File: src/rtl/alu_writeback_pkg.sv
// Shared definitions for the ALU writeback slice: word widths, status-op
// encoding, status bit positions and the writeback control states.
package alu_pkg;

    localparam int DATA_W = 20;
    localparam int HALF_W = DATA_W / 2;
    localparam int ADDR_W = 4;

    // Encoding of the per-op status register action
    typedef enum logic [1:0] {
        SR_ALU  = 2'b00,
        SR_LSR  = 2'b01,
        SR_XSR  = 2'b10,
        SR_NONE = 2'b11
    } sr_op_t;

    // Bit positions inside the {T,C,S,Z} status register
    localparam int STAT_Z = 0;
    localparam int STAT_S = 1;
    localparam int STAT_C = 2;
    localparam int STAT_T = 3;

    // Writeback control states
    typedef enum logic [1:0] {
        RUN   = 2'd0,
        STALL = 2'd1,
        TRAP  = 2'd2
    } wb_state_t;

endpackage

File: src/rtl/alu_writeback_if.sv
// ALU-result input handshake and register-file write port, bundled.
// The slave modport is the writeback stage; master is the ALU/regfile side.
interface alu_writeback_if #(
    parameter int DATA_W = 20,
    parameter int ADDR_W = 4
);

    logic              in_valid;
    logic              in_ready;
    logic [DATA_W-1:0] in_result;
    logic              in_zero;
    logic              in_sign;
    logic              in_carry;
    logic              in_mode;
    logic              in_wr_en;
    logic [ADDR_W-1:0] in_rd_addr;
    logic [1:0]        in_sr_op;
    logic              in_trap;

    logic              rf_we;
    logic              rf_ready;
    logic [ADDR_W-1:0] rf_waddr;
    logic [DATA_W-1:0] rf_wdata;

    modport master (
        output in_valid, in_result, in_zero, in_sign, in_carry, in_mode,
               in_wr_en, in_rd_addr, in_sr_op, in_trap, rf_ready,
        input  in_ready, rf_we, rf_waddr, rf_wdata
    );

    modport slave (
        input  in_valid, in_result, in_zero, in_sign, in_carry, in_mode,
               in_wr_en, in_rd_addr, in_sr_op, in_trap, rf_ready,
        output in_ready, rf_we, rf_waddr, rf_wdata
    );

endinterface

File: src/rtl/alu_writeback_skid_buf.sv
// Two-entry FIFO between the writeback stage and the register file.
// The head entry is presented straight from storage, so a pushed item is
// visible on the pop side one cycle after the push and stays stable while
// the consumer is not ready.
module wb_skid_buf #(
    parameter int W     = 24,
    parameter int DEPTH = 2
) (
    input  logic         clk,
    input  logic         rst_n,
    input  logic         push_valid,
    output logic         push_ready,
    input  logic [W-1:0] push_data,
    output logic         pop_valid,
    input  logic         pop_ready,
    output logic [W-1:0] pop_data,
    output logic [1:0]   count
);

    localparam logic [1:0] FULL_CNT = 2'(DEPTH);

    logic [W-1:0] mem [0:1];
    logic         wr_ptr;
    logic         rd_ptr;
    logic [1:0]   cnt;
    logic         do_push;
    logic         do_pop;

    assign push_ready = (cnt != FULL_CNT);
    assign pop_valid  = (cnt != 2'd0);
    assign do_push    = push_valid && push_ready;
    assign do_pop     = pop_valid && pop_ready;
    assign pop_data   = mem[rd_ptr];
    assign count      = cnt;

    // Storage, pointers and occupancy; reset clears contents so the pop side reads zero
    always_ff @(posedge clk or negedge rst_n) begin
        if (!rst_n) begin
            mem[0] <= '0;
            mem[1] <= '0;
            wr_ptr <= 1'b0;
            rd_ptr <= 1'b0;
            cnt    <= 2'd0;
        end else begin
            if (do_push) begin
                mem[wr_ptr] <= push_data;
                wr_ptr      <= ~wr_ptr;
            end
            if (do_pop) begin
                rd_ptr <= ~rd_ptr;
            end
            cnt <= cnt + {1'b0, do_push} - {1'b0, do_pop};
        end
    end

endmodule

File: src/rtl/alu_writeback.sv
// ALU writeback stage: owns the {T,C,S,Z} status register, applies the
// LSR/XSR status ops, masks half-word results and feeds register-file
// writes through a 2-entry skid buffer. A Trap op halts intake until the
// buffer has drained and trap_clear is pulsed.
// Optional build macro ALU_WB_PERF_CNT_EN adds retired_cnt and stall_cnt.
module alu_writeback #(
    parameter int DATA_W    = alu_pkg::DATA_W,
    parameter int ADDR_W    = alu_pkg::ADDR_W,
    parameter int BUF_DEPTH = 2
) (
    input  logic        clk,
    input  logic        rst_n,
    alu_writeback_if.slave bus,
    output logic [3:0]  status,
    output logic        trap_active,
    input  logic        trap_clear
`ifdef ALU_WB_PERF_CNT_EN
    ,
    output logic [31:0] retired_cnt,
    output logic [31:0] stall_cnt
`endif
);

    import alu_pkg::*;

    localparam int HALF  = DATA_W / 2;
    localparam int PKT_W = ADDR_W + DATA_W;

    wb_state_t         state;
    wb_state_t         state_next;
    sr_op_t            sr_op;
    logic              started;
    logic              accept;
    logic              push;
    logic              pop;
    logic              buf_ready;
    logic [1:0]        buf_count;
    logic [1:0]        count_next;
    logic [DATA_W-1:0] wdata_in;
    logic [PKT_W-1:0]  push_pkt;
    logic [PKT_W-1:0]  head_pkt;
    logic [3:0]        status_next;

    // Holds intake closed until the first clock edge after reset release
    always_ff @(posedge clk or negedge rst_n) begin
        if (!rst_n) begin
            started <= 1'b0;
        end else begin
            started <= 1'b1;
        end
    end

    assign bus.in_ready = started && buf_ready && (state != TRAP);
    assign accept       = bus.in_valid && bus.in_ready;
    assign push         = accept && bus.in_wr_en && !bus.in_trap;
    assign pop          = bus.rf_we && bus.rf_ready;
    assign sr_op        = sr_op_t'(bus.in_sr_op);
    assign trap_active  = (state == TRAP);
    assign count_next   = buf_count + {1'b0, push} - {1'b0, pop};

    assign wdata_in = bus.in_mode ? bus.in_result
                                  : {{(DATA_W-HALF){1'b0}}, bus.in_result[HALF-1:0]};
    assign push_pkt = {bus.in_rd_addr, wdata_in};

    wb_skid_buf #(
        .W     (PKT_W),
        .DEPTH (BUF_DEPTH)
    ) u_skid (
        .clk        (clk),
        .rst_n      (rst_n),
        .push_valid (push),
        .push_ready (buf_ready),
        .push_data  (push_pkt),
        .pop_valid  (bus.rf_we),
        .pop_ready  (bus.rf_ready),
        .pop_data   (head_pkt),
        .count      (buf_count)
    );

    assign bus.rf_waddr = head_pkt[PKT_W-1:DATA_W];
    assign bus.rf_wdata = head_pkt[DATA_W-1:0];

    // Control state register
    always_ff @(posedge clk or negedge rst_n) begin
        if (!rst_n) begin
            state <= RUN;
        end else begin
            state <= state_next;
        end
    end

    // Next-state: stall tracks buffer occupancy, a trap overrides everything
    always_comb begin
        state_next = state;
        case (state)
            RUN:     if (count_next == 2'd2) state_next = STALL;
            STALL:   if (count_next <= 2'd1) state_next = RUN;
            TRAP:    if (trap_clear && (buf_count == 2'd0)) state_next = RUN;
            default: state_next = RUN;
        endcase
        if (accept && bus.in_trap) begin
            state_next = TRAP;
        end
    end

    // Status update from the accepted op, or T cleared when leaving TRAP
    always_comb begin
        status_next = status;
        if (accept) begin
            if (bus.in_trap) begin
                status_next[STAT_T] = 1'b1;
            end else begin
                case (sr_op)
                    SR_ALU: begin
                        status_next[STAT_Z] = bus.in_zero;
                        status_next[STAT_S] = bus.in_sign;
                        status_next[STAT_C] = bus.in_carry;
                    end
                    SR_LSR:  status_next = bus.in_result[3:0];
                    SR_XSR:  status_next = status ^ bus.in_result[3:0];
                    default: status_next = status;
                endcase
            end
        end else if ((state == TRAP) && (state_next == RUN)) begin
            status_next[STAT_T] = 1'b0;
        end
    end

    // Architectural status register
    always_ff @(posedge clk or negedge rst_n) begin
        if (!rst_n) begin
            status <= 4'b0000;
        end else begin
            status <= status_next;
        end
    end

`ifdef ALU_WB_PERF_CNT_EN
    // Retired-op and input-stall event counters, free-running and wrapping
    always_ff @(posedge clk or negedge rst_n) begin
        if (!rst_n) begin
            retired_cnt <= 32'd0;
            stall_cnt   <= 32'd0;
        end else begin
            if (accept && !bus.in_trap) begin
                retired_cnt <= retired_cnt + 32'd1;
            end
            if (bus.in_valid && !bus.in_ready) begin
                stall_cnt <= stall_cnt + 32'd1;
            end
        end
    end
`endif

endmodule

File: src/flat_wrapper.sv
// flat-port wrapper written by rule: the top's interface ports become plain ports
module alu_writeback_flat import alu_pkg::*;
#(
    parameter int DATA_W    = alu_pkg::DATA_W,
    parameter int ADDR_W    = alu_pkg::ADDR_W,
    parameter int BUF_DEPTH = 2
)
  (clk, rst_n, status, trap_active, trap_clear, bus_in_valid, bus_in_result, bus_in_zero, bus_in_sign, bus_in_carry, bus_in_mode, bus_in_wr_en, bus_in_rd_addr, bus_in_sr_op, bus_in_trap, bus_rf_ready, bus_in_ready, bus_rf_we, bus_rf_waddr, bus_rf_wdata);
  alu_writeback_if #(.DATA_W(DATA_W), .ADDR_W(ADDR_W)) bus_i ();
  input  logic clk;
  input  logic rst_n;
  output logic [3:0] status;
  output logic trap_active;
  input  logic trap_clear;
  input wire logic [$bits(bus_i.in_valid)-1:0] bus_in_valid;
  input wire logic [$bits(bus_i.in_result)-1:0] bus_in_result;
  input wire logic [$bits(bus_i.in_zero)-1:0] bus_in_zero;
  input wire logic [$bits(bus_i.in_sign)-1:0] bus_in_sign;
  input wire logic [$bits(bus_i.in_carry)-1:0] bus_in_carry;
  input wire logic [$bits(bus_i.in_mode)-1:0] bus_in_mode;
  input wire logic [$bits(bus_i.in_wr_en)-1:0] bus_in_wr_en;
  input wire logic [$bits(bus_i.in_rd_addr)-1:0] bus_in_rd_addr;
  input wire logic [$bits(bus_i.in_sr_op)-1:0] bus_in_sr_op;
  input wire logic [$bits(bus_i.in_trap)-1:0] bus_in_trap;
  input wire logic [$bits(bus_i.rf_ready)-1:0] bus_rf_ready;
  output wire logic [$bits(bus_i.in_ready)-1:0] bus_in_ready;
  output wire logic [$bits(bus_i.rf_we)-1:0] bus_rf_we;
  output wire logic [$bits(bus_i.rf_waddr)-1:0] bus_rf_waddr;
  output wire logic [$bits(bus_i.rf_wdata)-1:0] bus_rf_wdata;
  assign bus_i.in_valid = bus_in_valid;
  assign bus_i.in_result = bus_in_result;
  assign bus_i.in_zero = bus_in_zero;
  assign bus_i.in_sign = bus_in_sign;
  assign bus_i.in_carry = bus_in_carry;
  assign bus_i.in_mode = bus_in_mode;
  assign bus_i.in_wr_en = bus_in_wr_en;
  assign bus_i.in_rd_addr = bus_in_rd_addr;
  assign bus_i.in_sr_op = bus_in_sr_op;
  assign bus_i.in_trap = bus_in_trap;
  assign bus_i.rf_ready = bus_rf_ready;
  assign bus_in_ready = bus_i.in_ready;
  assign bus_rf_we = bus_i.rf_we;
  assign bus_rf_waddr = bus_i.rf_waddr;
  assign bus_rf_wdata = bus_i.rf_wdata;
  alu_writeback #(.DATA_W(DATA_W), .ADDR_W(ADDR_W), .BUF_DEPTH(BUF_DEPTH)) u_core (.clk(clk), .rst_n(rst_n), .bus(bus_i), .status(status), .trap_active(trap_active), .trap_clear(trap_clear));
endmodule
File: config.mk
export PLATFORM = asap7
export DESIGN_NAME = alu_writeback_flat
export DESIGN_NICKNAME = d
export VERILOG_FILES = /design/src/rtl/alu_writeback_pkg.sv /design/src/rtl/alu_writeback_if.sv /design/src/rtl/alu_writeback_skid_buf.sv /design/src/rtl/alu_writeback.sv /design/src/flat_wrapper.sv
export SDC_FILE = /design/constraint.sdc
export NUM_CORES = 1
export LEC_CHECK = 0
export BUFFER_PORTS_ARGS = -buffer_cell BUFx2_ASAP7_75t_R
export CAP_MARGIN = 20
export CORE_ASPECT_RATIO = 1.75
export CORE_UTILIZATION = 51
export CORNER = BC
export DETAILED_ROUTE_END_ITERATION = 6
export GPL_ROUTABILITY_DRIVEN = 0
export GPL_TIMING_DRIVEN = 0
export PLACE_DENSITY = 0.8
export RECOVER_POWER = 50
export SYNTH_ARGS = -nofsm -noshare
export SYNTH_HDL_FRONTEND = slang
export SYNTH_SLANG_ARGS = --single-unit
File: constraint.sdc
# times in ps, capacitances in fF
create_clock -name clk -period 390 [get_ports clk]
set_input_delay 58.5 -clock clk [delete_from_list [all_inputs] [get_ports clk]]
set_output_delay 58.5 -clock clk [all_outputs]
set_load 3 [all_outputs]
# Word-level counts from Yosys, hierarchy flattened
# Index checks and enable logic that the tools add are counted.
# word_totals
input_bits,37
out_inout_bits,31
wordCells,69
register_bits,59
# op_classes
eq_ne,8
n_reduce_logical,21
n_addsub,4
n_bitwise,6
muxes,17
n_lt_le_gt_ge,4
# ops
operator,n
$mux W24,4
$bwmux W48,1
$demux W24 S1,1
$mux W20,1
$logic_and A1 B1 Y1,11
$pmux W3 S3,1
$logic_not A2 Y1,4
$mux W2,4
$eq A2 B2 Y1 const B,3
$pmux W2 S3,1
$add A2 B1 Y2,2
$eq A2 B1 Y1 const B,2
$ge A2 B2 Y1 const B,2
$ne A2 B2 Y1 const B,2
$ne A4 B4 Y1 const B,1
$not A1 Y2,2
$reduce_bool A2 Y1,2
$sub A2 B1 Y2,2
$xor A4 B4 Y4,1
$mux W1,3
$not A1 Y1,3
$reduce_and A3 Y1,1
$reduce_bool A3 Y1,1
$le A2 B1 Y1 const B,1
4 further kinds,4

# Longest topological paths before layout
# Gate-level depths: netlist (run 1).
# depth
word_depth,16
depth_mapped,6
ltp_nobuf,4

# Modules after synthesis
# Synthesis (run 1) repeated with hierarchy kept, for this count alone.
# unflattened
hier_cells,345
area_unflattened_um2,48.333
# by_module_without_submodules
mod,cells_each,n_inst,seq_area_each_um2,area_each_um2
wb_skid_buf,261,1,19.712,38.506
alu_writeback,84,1,2.654,9.827

# Worst setup path after synthesis (run 1)
# No wires, ideal clock.
# synth_path
kind,flip-flop to output port
from,reg u_core.u_skid.rd_ptr
to,out bus_rf_waddr[0]
t_arrival_ps,124.0
required_ps,331.5
n_path_buf,2
path_stages_with_launch,4
setup_slack_ps,207.5
path_cell_list,DFFASRHQNx1 BUFx2 BUFx2 OA21x2
# synth_via
elab_chain_len,4
# synth_rtl
element,line,text
"start, declared",alu_writeback_skid_buf.sv:24,logic rd_ptr;
"start signal, assigned",alu_writeback_skid_buf.sv:50,rd_ptr <= ~rd_ptr;
$not A1 Y2 (not written as such),alu_writeback_skid_buf.sv:33,assign pop_data = mem[rd_ptr];
$mux W24 (not written as such) (3 in a row),alu_writeback_skid_buf.sv:33,
"end, declared",flat_wrapper.sv:28,output wire logic [$bits(bus_i.rf_waddr)-1:0] bus_rf_waddr;
# No other way between the ends. The select of a mux whose other input is x is not followed.

# Worst setup path in the final report (run 1)
# layout_path
from,reg u_core.u_skid.rd_ptr
to,out bus_rf_wdata[14]
# layout_via
elab_chain_len,4
# layout_rtl
element,line,text
$not A1 Y2 (not written as such),alu_writeback_skid_buf.sv:33,
$mux W24 (not written as such) (3 in a row),alu_writeback_skid_buf.sv:33,
"end, declared",flat_wrapper.sv:29,output wire logic [$bits(bus_i.rf_wdata)-1:0] bus_rf_wdata;
# No other way between the ends. The select of a mux whose other input is x is not followed.

==> run summary, run 1 <==
core box area: 96.6 sq um
H-tree Lvls: 3
register area share after synthesis: 0.443
compound-cell area share of the yosys netlist: 0.212
TritonCTS clock tree: built
commonest non-fill, non-tap cell in the layout: BUFx2
worst slew pin tran: 205 ps
area share of xor/xnor cells in the synthesized design: 0.0165
Fillers: 530
share of cells above drive strength 1: 0.372
die area: 144 sq um
switch share: 0.383
combinational share of power: 0.495
clock network power share: 0.172
YS warnings: 1
M2 wire length: 332 um
synthesized netlist cell count: 367
CP arrival: 199 ps
max frequency: 3880 MHz
final count of pins violating max slew: 0
Crit path required time: 332 ps
Die Height: 15.2 um
Port-buffer cells: 63
maximum VDD drop: 0.00384 V
Pwr Density: 17500 mW/mm^2
global-route wire length before repair: 1.75 mm
placed insts: 585
Final ANT Viol Nets: 0
crit path cell chain: BUFx2 -> BUFx2 -> OA21x2 -> BUFx2
gr usage total: 0.0955
Mean Syn Cell Area: 0.138 sq um
post-CTS resize count: 0
min Tclk post-route: 258 ps
I/O Pins: 68
Max-cap violations: 0
Pre-Repair DR Iteration Count: 4
LEAKAGE: 30.0 nW
Setup TNS: 0 ps
Synth Cell Area: 50.5 sq um
Clock Pin Slew Worst Setup and Hold Paths: 16 ps
number of synthesized register bits: 59
RSZ-0062 raised after global routing: no
Primary FF master, synth: DFFASRHQNx1
Critical-path top delay cell: DFFASRHQNx1
Post-Route WL: 1.11 mm
largest fanout on the critical path: 10
final period utilization: 0.661
CP peak stage delay: 49 ps
run status: complete, no violations
n_diodes: 0
Setup Viol. Count Final: 0
nets@finish: 537
type of the most critical hold path: in -> reg
DR iter-0 viols: 98
Adder-Cell Fraction of Synth Area: 0
Num CTS Buffers: 9
FFs w/ async S/R, synth: 1.00
synthesis-to-finish area growth: 23.3%
num rows: 48
Startpoint Class: register
post-synth cell types: 31
largest net degree at the start of global routing: 60
# DRC: 0
wire length on M4: 115 um
relative slew slack: 0.358
# hold bufs at CTS: 0
M3 wire length: 609 um
vias in the first global route: 3858
global route overflow: 0
Simple-Gate Fraction of Synth Area: 0.211
CTS max path bufs: 2
internal power: 0.673 mW
most frequent cells in the layout: BUFx2, INVx1, TIEHIx1, DFFASRHQNx1
total net switching power: 0.419 mW
Initial Utilization: 0.523
CP most frequent cell: BUFx2
Hold Vio Cnt, Final: 0
Clk Latency, worst-skew pair: 46 ps
Reg power frac: 0.333
Chip Width: 9.52 um
WL/cell: 1.84 um
Non-Filler Instances: 601
Setup Crit Path Kind: reg -> out
CTS sink count: 59
Clock Skew: 2.60 ps
Clock Root Buffer: BUFx4
largest family of logic cells by synthesized area: compound AO/OA/AOI/OAI gates
DPL Wire Length: 841 um
Via density: 6.65
postcts setup bufs: 0
crit path capture type: primary output
total number of vias: 3997
r2r setup slk: 197 ps
-- logic make-up after synthesis --
logic type / count (synthesis)
buffers and inverters: 94
AND/OR/NAND/NOR: 107
other: 1
flip-flops: 59
AO/OA/AOI/OAI: 101
XOR/XNOR: 5
-- cell usage after synthesis (all sizes together), types with 2 or more instances --
master	instances	area (sq um)
INV	63	2.86
DFFASRHQN	59	22.4
AO21	49	4.64
BUF	31	3.08
AND4	30	3.06
NAND2	30	2.62
OA21	30	3.06
AND5	21	2.45
AND2	9	0.846
AO32	9	1.05
AOI21	6	0.700
OR3	6	0.554
OR4	5	0.510
NOR2	3	0.262
OA211	3	0.350
XNOR2	3	0.510
AO211	2	0.467
OA31	2	0.437
XOR2	2	0.321
-- stage by stage --
stage               instance area [sq um]  setup slack (ps)  utilization  power, mW  hold WS (ps)
floorplan                            53.1               208            -      0.776          38.5
global placement                     60.5               185        0.626      0.902          39.7
detailed placement                   60.5               183        0.626      0.908          39.9
CTS                                  62.3               133        0.645       1.09          28.7
global route                         62.3               127        0.645       1.13          29.3
finish                               62.3               132        0.645       1.09          30.9
-- area by class of cell --
type | count | area [sq um] | area share
Sequential cell | 59 | 22.4 | 0.359
Multi-Input combinational cell | 213 | 22.2 | 0.356
Timing Repair Buffer | 63 | 4.59 | 0.0737
Buffer | 31 | 3.06 | 0.0492
Inverter | 63 | 2.86 | 0.0459
Tap cell | 96 | 2.80 | 0.0449
Tie cell | 60 | 2.62 | 0.0421
Clock buffer | 13 | 1.57 | 0.0253
Clock inverter | 3 | 0.233 | 0.00375
-- state kept, by name (all words and copies together) (netlist names) --
name / flops
u_core.u_skid.wr_ptr: 1
u_core.u_skid.count: 2
u_core.u_skid.mem: 48
u_core.u_skid.rd_ptr: 1
u_core.started: 1
u_core.status: 4
u_core.state: 2
-- routing by layer --
metal	up-vias	share of wire	GRT usage
M7	-	0	0
M6	0	0	0
M5	0	0.045	0.0335
M4	62	0.10	0.0286
M3	310	0.55	0.220
M2	2146	0.30	0.178
M1	1479	-	-
-- power groups by stage --
stage	clock (mW)	combinational, mW	sequential [mW]
floorplan	0	0.412	0.364
detailed placement	0	0.539	0.369
finish	0.188	0.541	0.363
global route	0.195	0.563	0.368
CTS	0.189	0.541	0.364
global placement	0	0.534	0.367
-- path summary, 6_finish.rpt --
| check | startpoint | endpoint | depth (start not counted) |
|---|---|---|---|
| worst max-delay path | u_core.u_skid.rd_ptr | bus_rf_wdata[14] | 4 |
| worst min register to register | u_core.u_skid.mem[31] | u_core.u_skid.mem[31] | 1 |
| max in group asynchronous | rst_n | u_core.u_skid.count[1] | 1 |
| worst min-delay path | bus_in_trap | u_core.state[1] | 2 |
| min in group asynchronous | rst_n | u_core.u_skid.mem[20] | 1 |
| worst max register to register | u_core.state[0] | u_core.u_skid.mem[19] | 5 |
-- worst max-delay path, delay by kind of cell, from the launching register on --
kind | cells | cell delay (ps)
buffers and inverters | 3 | 79
flip-flops | 1 | 49
AO/OA/AOI/OAI | 1 | 21
(Power assumes the default switching activity.)
==> run 2, diff against run 1 <==
Settings changed: ABC_AREA from default to 1.
Clock period 390 ps to 240 ps, I/O delays scaled along.
==> run summary, run 2 <==
run status: complete, no violations
RSZ-0062 raised after global routing: no
DR iter-0 viols: 44 (-55%)
Hold Vio Cnt, Final: 0 (unchanged)
Largest Register: u_core.u_skid.mem
global route overflow: 0 (unchanged)
Clk Latency, worst-skew pair: 45 ps (about the same)
CP endpoint: bus_rf_wdata[15]
Crit path required time: 204 ps (-128 ps)
Hold Crit Start: bus_in_result[7]
Mean Syn Cell Area: 0.141 sq um (+2.8%)
nets@finish: 505 (-6.0%)
Non-Filler Instances: 564 (-6.2%)
placed insts: 549 (-6.2%)
register area: 22.4 sq um (unchanged)
min Tclk post-route: 228 ps
Pwr Density: 36000 mW/mm^2 (+110%)
most frequent cells in the layout: BUFx2, AO21x1, TIEHIx1, DFFASRHQNx1, NOR2x1
final period utilization: 0.952
crit path cell chain: BUFx3 -> BUFx2 -> OA21x2 -> BUFx2
dpl cell area: 57.1 sq um (-5.7%)
RR Endpoint: u_core.u_skid.wr_ptr
Chip Width: 9.26 um (-2.8%)
Max-cap violations: 0 (unchanged)
H-tree Lvls: 3 (unchanged)
Num CTS Buffers: 9 (unchanged)
Clock Pin Slew Worst Setup and Hold Paths: 14 ps (-2 ps)
# DRC: 0 (unchanged)
commonest cells in the netlist: AO21x1, DFFASRHQNx1, NOR2x1
total number of vias: 3249 (-19%)
internal power: 1.31 mW (+94%)
most frequent cell after synthesis: AO21x1
number of synthesized register bits: 59 (unchanged)
YS warnings: 1 (unchanged)
Setup Viol. Count Final: 0 (unchanged)
FFs w/ async S/R, synth: 1.00 (unchanged)
LEAKAGE: 28.3 nW (-5.8%)
maximum VDD drop: 0.00681 V (+77%)
synthesized netlist cell count: 332 (-9.5%)
Top Registers: u_core.u_skid.mem x48, u_core.status x4
synthesis-to-finish area growth: 25.2%
postcts setup bufs: 0 (unchanged)
Startpoint Class: register
Fillers: 547 (+3.2%)
Worst Setup SP: u_core.u_skid.rd_ptr
I/O Pins: 68 (unchanged)
commonest non-fill, non-tap cell in the layout: BUFx2
max frequency: 4380 MHz
Setup TNS: 0 ps (unchanged)
Setup Crit Path Kind: reg -> out
Critical-path top delay cell: DFFASRHQNx1
Primary FF master, synth: DFFASRHQNx1
die area: 136 sq um (-5.8%)
register area share after synthesis: 0.476 (+0.0334)
CP most frequent cell: BUFx2
r2r worst-path depth: 6 (+1)
Post-Route WL: 910 um (-18%)
Port-buffer cells: 66 (+4.8%)
Reg power frac: 0.346 (+0.013)
top cells by area, synth: DFFASRHQNx1, AO21x1, NOR2x1
Worst R2R Start: u_core.u_skid.count[1]
largest area contributor in the netlist: DFFASRHQNx1
TritonCTS clock tree: built
WL/cell: 1.61 um (-12%)
total power: 2.12 mW (+94%)
vias in the first global route: 3203 (-17%)
Min Hold Slack: 4.70 ps (-26.2 ps)
core box area: 89.2 sq um (-7.6%)
Die Height: 14.7 um (-3.1%)
num rows: 46 (-4.2%)
worst slew pin tran: 219 ps (+13.5 ps)
CP peak stage delay: 48 ps (about the same)
clock network power share: 0.157 (-0.015)
global-route wire length before repair: 1.47 mm (-16%)
CTS max path bufs: 2 (unchanged)
type of the most critical hold path: in -> reg
DPL Wire Length: 691 um (-18%)
r2r setup slk: 27 ps (-170 ps)
largest net degree at the start of global routing: 60 (unchanged)
share of cells above drive strength 1: 0.326 (-0.0460)
Clock Root Buffer: BUFx4
n_diodes: 0 (unchanged)
total net switching power: 0.806 mW (+93%)
share of the synthesized area in the top cell type: 0.476 (+0.0334)
Pre-Repair DR Iteration Count: 4 (unchanged)
final count of pins violating max slew: 0 (unchanged)
Final ANT Viol Nets: 0 (unchanged)
fin area: 58.8 sq um (-5.6%)
Multi-input gate area: 20.6 sq um (-7.2%)
combinational share of power: 0.498 (+0.003)
CTS sink count: 59 (unchanged)
relative slew slack: 0.316 (-0.0423)
post-synth cell types: 32 (+3.2%)
Clock Skew: 2.26 ps (-0.335 ps)
switch share: 0.381 (-0.00225)
Via density: 5.76 (-13%)
Initial Utilization: 0.527 (+0.00355)
crit path capture type: primary output
largest fanout on the critical path: 10 (unchanged)
CP arrival: 192 ps (-7 ps)
max reg flops: 48 (unchanged)
Synth Cell Area: 47.0 sq um (-7.0%)
gr usage total: 0.0870 (-0.00849)
==> run 2: changes by cell type in the layout (fill, tap and decap cells not counted), moves of 14 or more <==
| cell | previous run | this run |
|---|---|---|
| INVx1 | 61 | 34 |
| AO21x1 | 25 | 60 |
| AND5x1 | 21 | 0 |
| AO21x2 | 24 | 10 |
| AND4x1 | 30 | 0 |
| NAND2x1 | 30 | 13 |
| NOR2x1 | 3 | 52 |
| AND3x1 | 1 | 26 |
| OA21x2 | 30 | 12 |
==> run 2: per-layer routing <==
metal	part of all wire	wire length [um]	global-route usage	vias up
M1	-	-	-	1272
M2	0.30	274	0.155	1739
M3	0.55	504	0.195	190
M4	0.090	82	0.0308	48
M5	0.054	49	0.0424	0
M6	0	0	0	0
M7	0	0	0	-
==> run 2: area by class of cell <==
class	count	share of cell area
well taps	92	0.0456
clock buffers	15	0.0330
tie cells	60	0.0446
repair buffers	66	0.0818
plain buffers	16	0.0288
flip-flops and latches	59	0.380
multi-input cells	212	0.350
inverters	44	0.0359
==> run 2: power groups by stage <==
stage               Combinational, mW  Sequential (mW)  Clock (mW)
floorplan                       0.829            0.728           0
CTS                              1.07            0.733       0.333
finish                           1.05            0.731       0.331
global route                     1.10            0.740       0.345
global placement                 1.05            0.738           0
detailed placement               1.06            0.741           0
==> run 2: kinds of logic (layout without fill, tap and decap cells) <==
family / count (synthesis) / in the layout / synth area share
AND/OR/NAND/NOR: 113 / 113 / 0.232
AO/OA/AOI/OAI: 91 / 91 / 0.183
buffers and inverters: 60 / 141 / 0.0807
flip-flops: 59 / 59 / 0.476
XOR/XNOR: 8 / 8 / 0.0276
other: 1 / 60 / 0.000931
==> run 2: worst min path at each step <==
stage / slack (ps) / cells past startpoint / to
2_1_floorplan: 19 / 0 / u_core.started
3_3_place_gp: 47 / 2 / u_core.u_skid.mem[31]
3_5_place_dp: 48 / 2 / u_core.u_skid.mem[44]
4_1_cts: 3 / 2 / u_core.u_skid.mem[7]
5_1_grt: 2 / 2 / u_core.u_skid.mem[7]
6_report: 5 / 2 / u_core.u_skid.mem[7]
==> run 2: through the flow <==
stage	setup slack (ps)	utilization
final	11.6	0.659
after global routing	5.10	0.659
after CTS	4.04	0.661
after detailed placement	35.4	0.640
after global placement	35.6	0.640
after floorplan	46.7	-
==> run 2: critical path, delay by kind of cell (launching register included) <==
kind,cells,cell delay (ps)
buffers and inverters,3,73
AOI/OAI and AO/OA,1,22
DFF,1,48
==> run 2: timing repair <==
item | 4_1_cts | 5_1_grt
gates resized for setup | 0 | 1
hold buffers | 0 | 0
endpoints found under the setup margin | 0 | 10
==> run 3, diff against run 2 <==
Settings changed: CTS_BUF_LIST from default to BUFx8_ASAP7_75t_R BUFx16f_ASAP7_75t_R.
==> run summary, run 3 (synthesized netlist as in run 2, its figures left out) <==
r2r setup slk: 28 ps (about the same)
r2r worst-path depth: 7 (+1)
largest net degree at the start of global routing: 60 (unchanged)
clock network power share: 0.156 (about the same)
Hold Vio Cnt, Final: 0 (unchanged)
Hold Crit Start: bus_in_result[7]
global-route wire length before repair: 1.50 mm (+2.0%)
max frequency: 4400 MHz (+0.42%)
share of cells above drive strength 1: 0.322 (-0.00424)
Max-cap violations: 0 (unchanged)
Clock Root Buffer: BUFx8
nets@finish: 505 (unchanged)
crit path capture type: primary output
wire length on M4: 77 um (-6.1%)
run status: complete, no violations
gr usage total: 0.0884 (+0.00138)
CTS max path bufs: 2 (unchanged)
CP arrival: 191 ps (about the same)
Multi-input gate area: 20.6 sq um (unchanged)
combinational share of power: 0.498 (about the same)
Die Height: 14.7 um (unchanged)
Startpoint Class: register
pre-CTS setup slack: 35.4 ps (unchanged)
Num CTS Buffers: 9 (unchanged)
Pre-Repair DR Iteration Count: 3 (-1)
crit path cell chain: BUFx2 -> BUFx2 -> OA21x2 -> BUFx2
Setup TNS: 0 ps (unchanged)
Non-Filler Instances: 564 (unchanged)
H-tree Lvls: 3 (unchanged)
CP peak stage delay: 46 ps (-2 ps)
Hold Path End: u_core.u_skid.mem[7]
Reg power frac: 0.347 (about the same)
die area: 136 sq um (unchanged)
Port-buffer cells: 66 (unchanged)
postcts setup bufs: 0 (unchanged)
relative slew slack: 0.371 (+0.0548)
Worst Setup SP: u_core.u_skid.rd_ptr
Critical-path top delay cell: DFFASRHQNx1
TritonCTS clock tree: built
PnR worst setup slack: 12.6 ps (+0.957 ps)
Clock Pin Slew Worst Setup and Hold Paths: 10 ps (-4 ps)
global route overflow: 0 (unchanged)
WL/cell: 1.65 um (+2.0%)
core box area: 89.2 sq um (unchanged)
Setup Viol. Count Final: 0 (unchanged)
# hold bufs at CTS: 0 (unchanged)
worst slew pin tran: 201 ps (-17.5 ps)
Top Registers: u_core.u_skid.mem x48, u_core.status x4
final count of pins violating max slew: 0 (unchanged)
register area: 22.4 sq um (unchanged)
CTS sink count: 59 (unchanged)
type of the most critical hold path: in -> reg
Initial Utilization: 0.527 (unchanged)
vias in the first global route: 3210 (+0.22%)
Via density: 5.73 (-0.46%)
# DRC: 0 (unchanged)
Worst R2R Start: u_core.u_skid.count[1]
fin util: 0.660 (about the same)
Clk Latency, worst-skew pair: 39 ps (-6 ps)
Post-Route WL: 928 um (+2.0%)
most frequent cells in the layout: BUFx2, AO21x1, TIEHIx1, DFFASRHQNx1, NOR2x1
total number of vias: 3234 (-0.46%)
M2 wire length: 287 um (+4.7%)
final period utilization: 0.948 (-0.00399)
total net switching power: 0.815 mW (+1.1%)
num rows: 46 (unchanged)
Largest Register: u_core.u_skid.mem
max reg flops: 48 (unchanged)
Setup Crit Path Kind: reg -> out
LEAKAGE: 28.3 nW (about the same)
I/O Pins: 68 (unchanged)
Clock Skew: 1.84 ps (-0.419 ps)
CP most frequent cell: BUFx2
RR Endpoint: u_core.state[0]
DPL Wire Length: 691 um (unchanged)
Crit path required time: 204 ps (about the same)
min Tclk post-route: 227 ps (-0.957 ps)
placed insts: 549 (unchanged)
maximum VDD drop: 0.00643 V (-5.5%)
commonest non-fill, non-tap cell in the layout: BUFx2
internal power: 1.30 mW (-0.62%)
n_diodes: 0 (unchanged)
largest fanout on the critical path: 10 (unchanged)
hold-critical path depth: 2 (unchanged)
DR iter-0 viols: 46 (+4.5%)
post-CTS resize count: 0 (unchanged)
Final ANT Viol Nets: 0 (unchanged)
switch share: 0.385 (+0.00402)
Fillers: 553 (+1.1%)
Chip Width: 9.26 um (unchanged)
RSZ-0062 raised after global routing: no
Pwr Density: 35900 mW/mm^2 (about the same)
synthesis-to-finish area growth: 25.3% (about the same)
M3 wire length: 513 um (+1.8%)
## run 3: cell count changes in the layout (fill, tap and decap cells not counted), sizes merged
cell | previous run | this run
BUF | 97 | 92
INV | 44 | 49
## run 3: power groups by stage
stage | sequential [mW] | clock (mW) | combinational (mW)
2_1_floorplan | 0.728 | 0 | 0.829
3_3_place_gp | 0.738 | 0 | 1.05
3_5_place_dp | 0.741 | 0 | 1.06
4_1_cts | 0.736 | 0.331 | 1.07
5_1_grt | 0.743 | 0.344 | 1.10
6_report | 0.734 | 0.329 | 1.05
## run 3: per-stage QoR
stage	cell area (sq um)	power, mW	hold slack, ps
after CTS	59.1	2.13	10.7
after floorplan	49.6	1.56	19.1
final	58.9	2.12	11.5
after detailed placement	57.1	1.80	47.9
after global routing	58.9	2.19	10.0
after global placement	57.1	1.79	47.3
## run 3: final cells by class
class	instances	share of cell area
Timing Repair Buffer	66	0.0817
Clock buffer	10	0.0297
Tap cell	92	0.0456
Sequential cell	59	0.380
Buffer	16	0.0285
Tie cell	60	0.0446
Inverter	44	0.0359
Clock inverter	5	0.00446
Multi-Input combinational cell	212	0.350
## run 3: worst max path at each step
stage | endpoint | slack (ps) | cells past startpoint
5_1_grt | bus_rf_wdata[19] | 5 | 4
4_1_cts | bus_rf_wdata[14] | 12 | 4
6_report | bus_rf_wdata[19] | 13 | 4
3_3_place_gp | u_core.u_skid.mem[5] | 36 | 7
3_5_place_dp | u_core.u_skid.mem[4] | 35 | 7
2_1_floorplan | u_core.u_skid.mem[0] | 47 | 7
## run 3: routing by layer
| layer | global-route usage | vias up | share of wire |
|---|---|---|---|
| M1 | - | 1272 | - |
| M2 | 0.160 | 1730 | 0.31 |
| M3 | 0.199 | 183 | 0.55 |
| M4 | 0.0299 | 49 | 0.083 |
| M5 | 0.0406 | 0 | 0.052 |
| M6 | 0 | 0 | 0 |
| M7 | 0 | - | 0 |
## run 3: worst max-delay path: cells and delay by family (launching register included)
kind,cells,cell delay (ps)
buf+inv,3,81
compound gates,1,22
flops,1,46
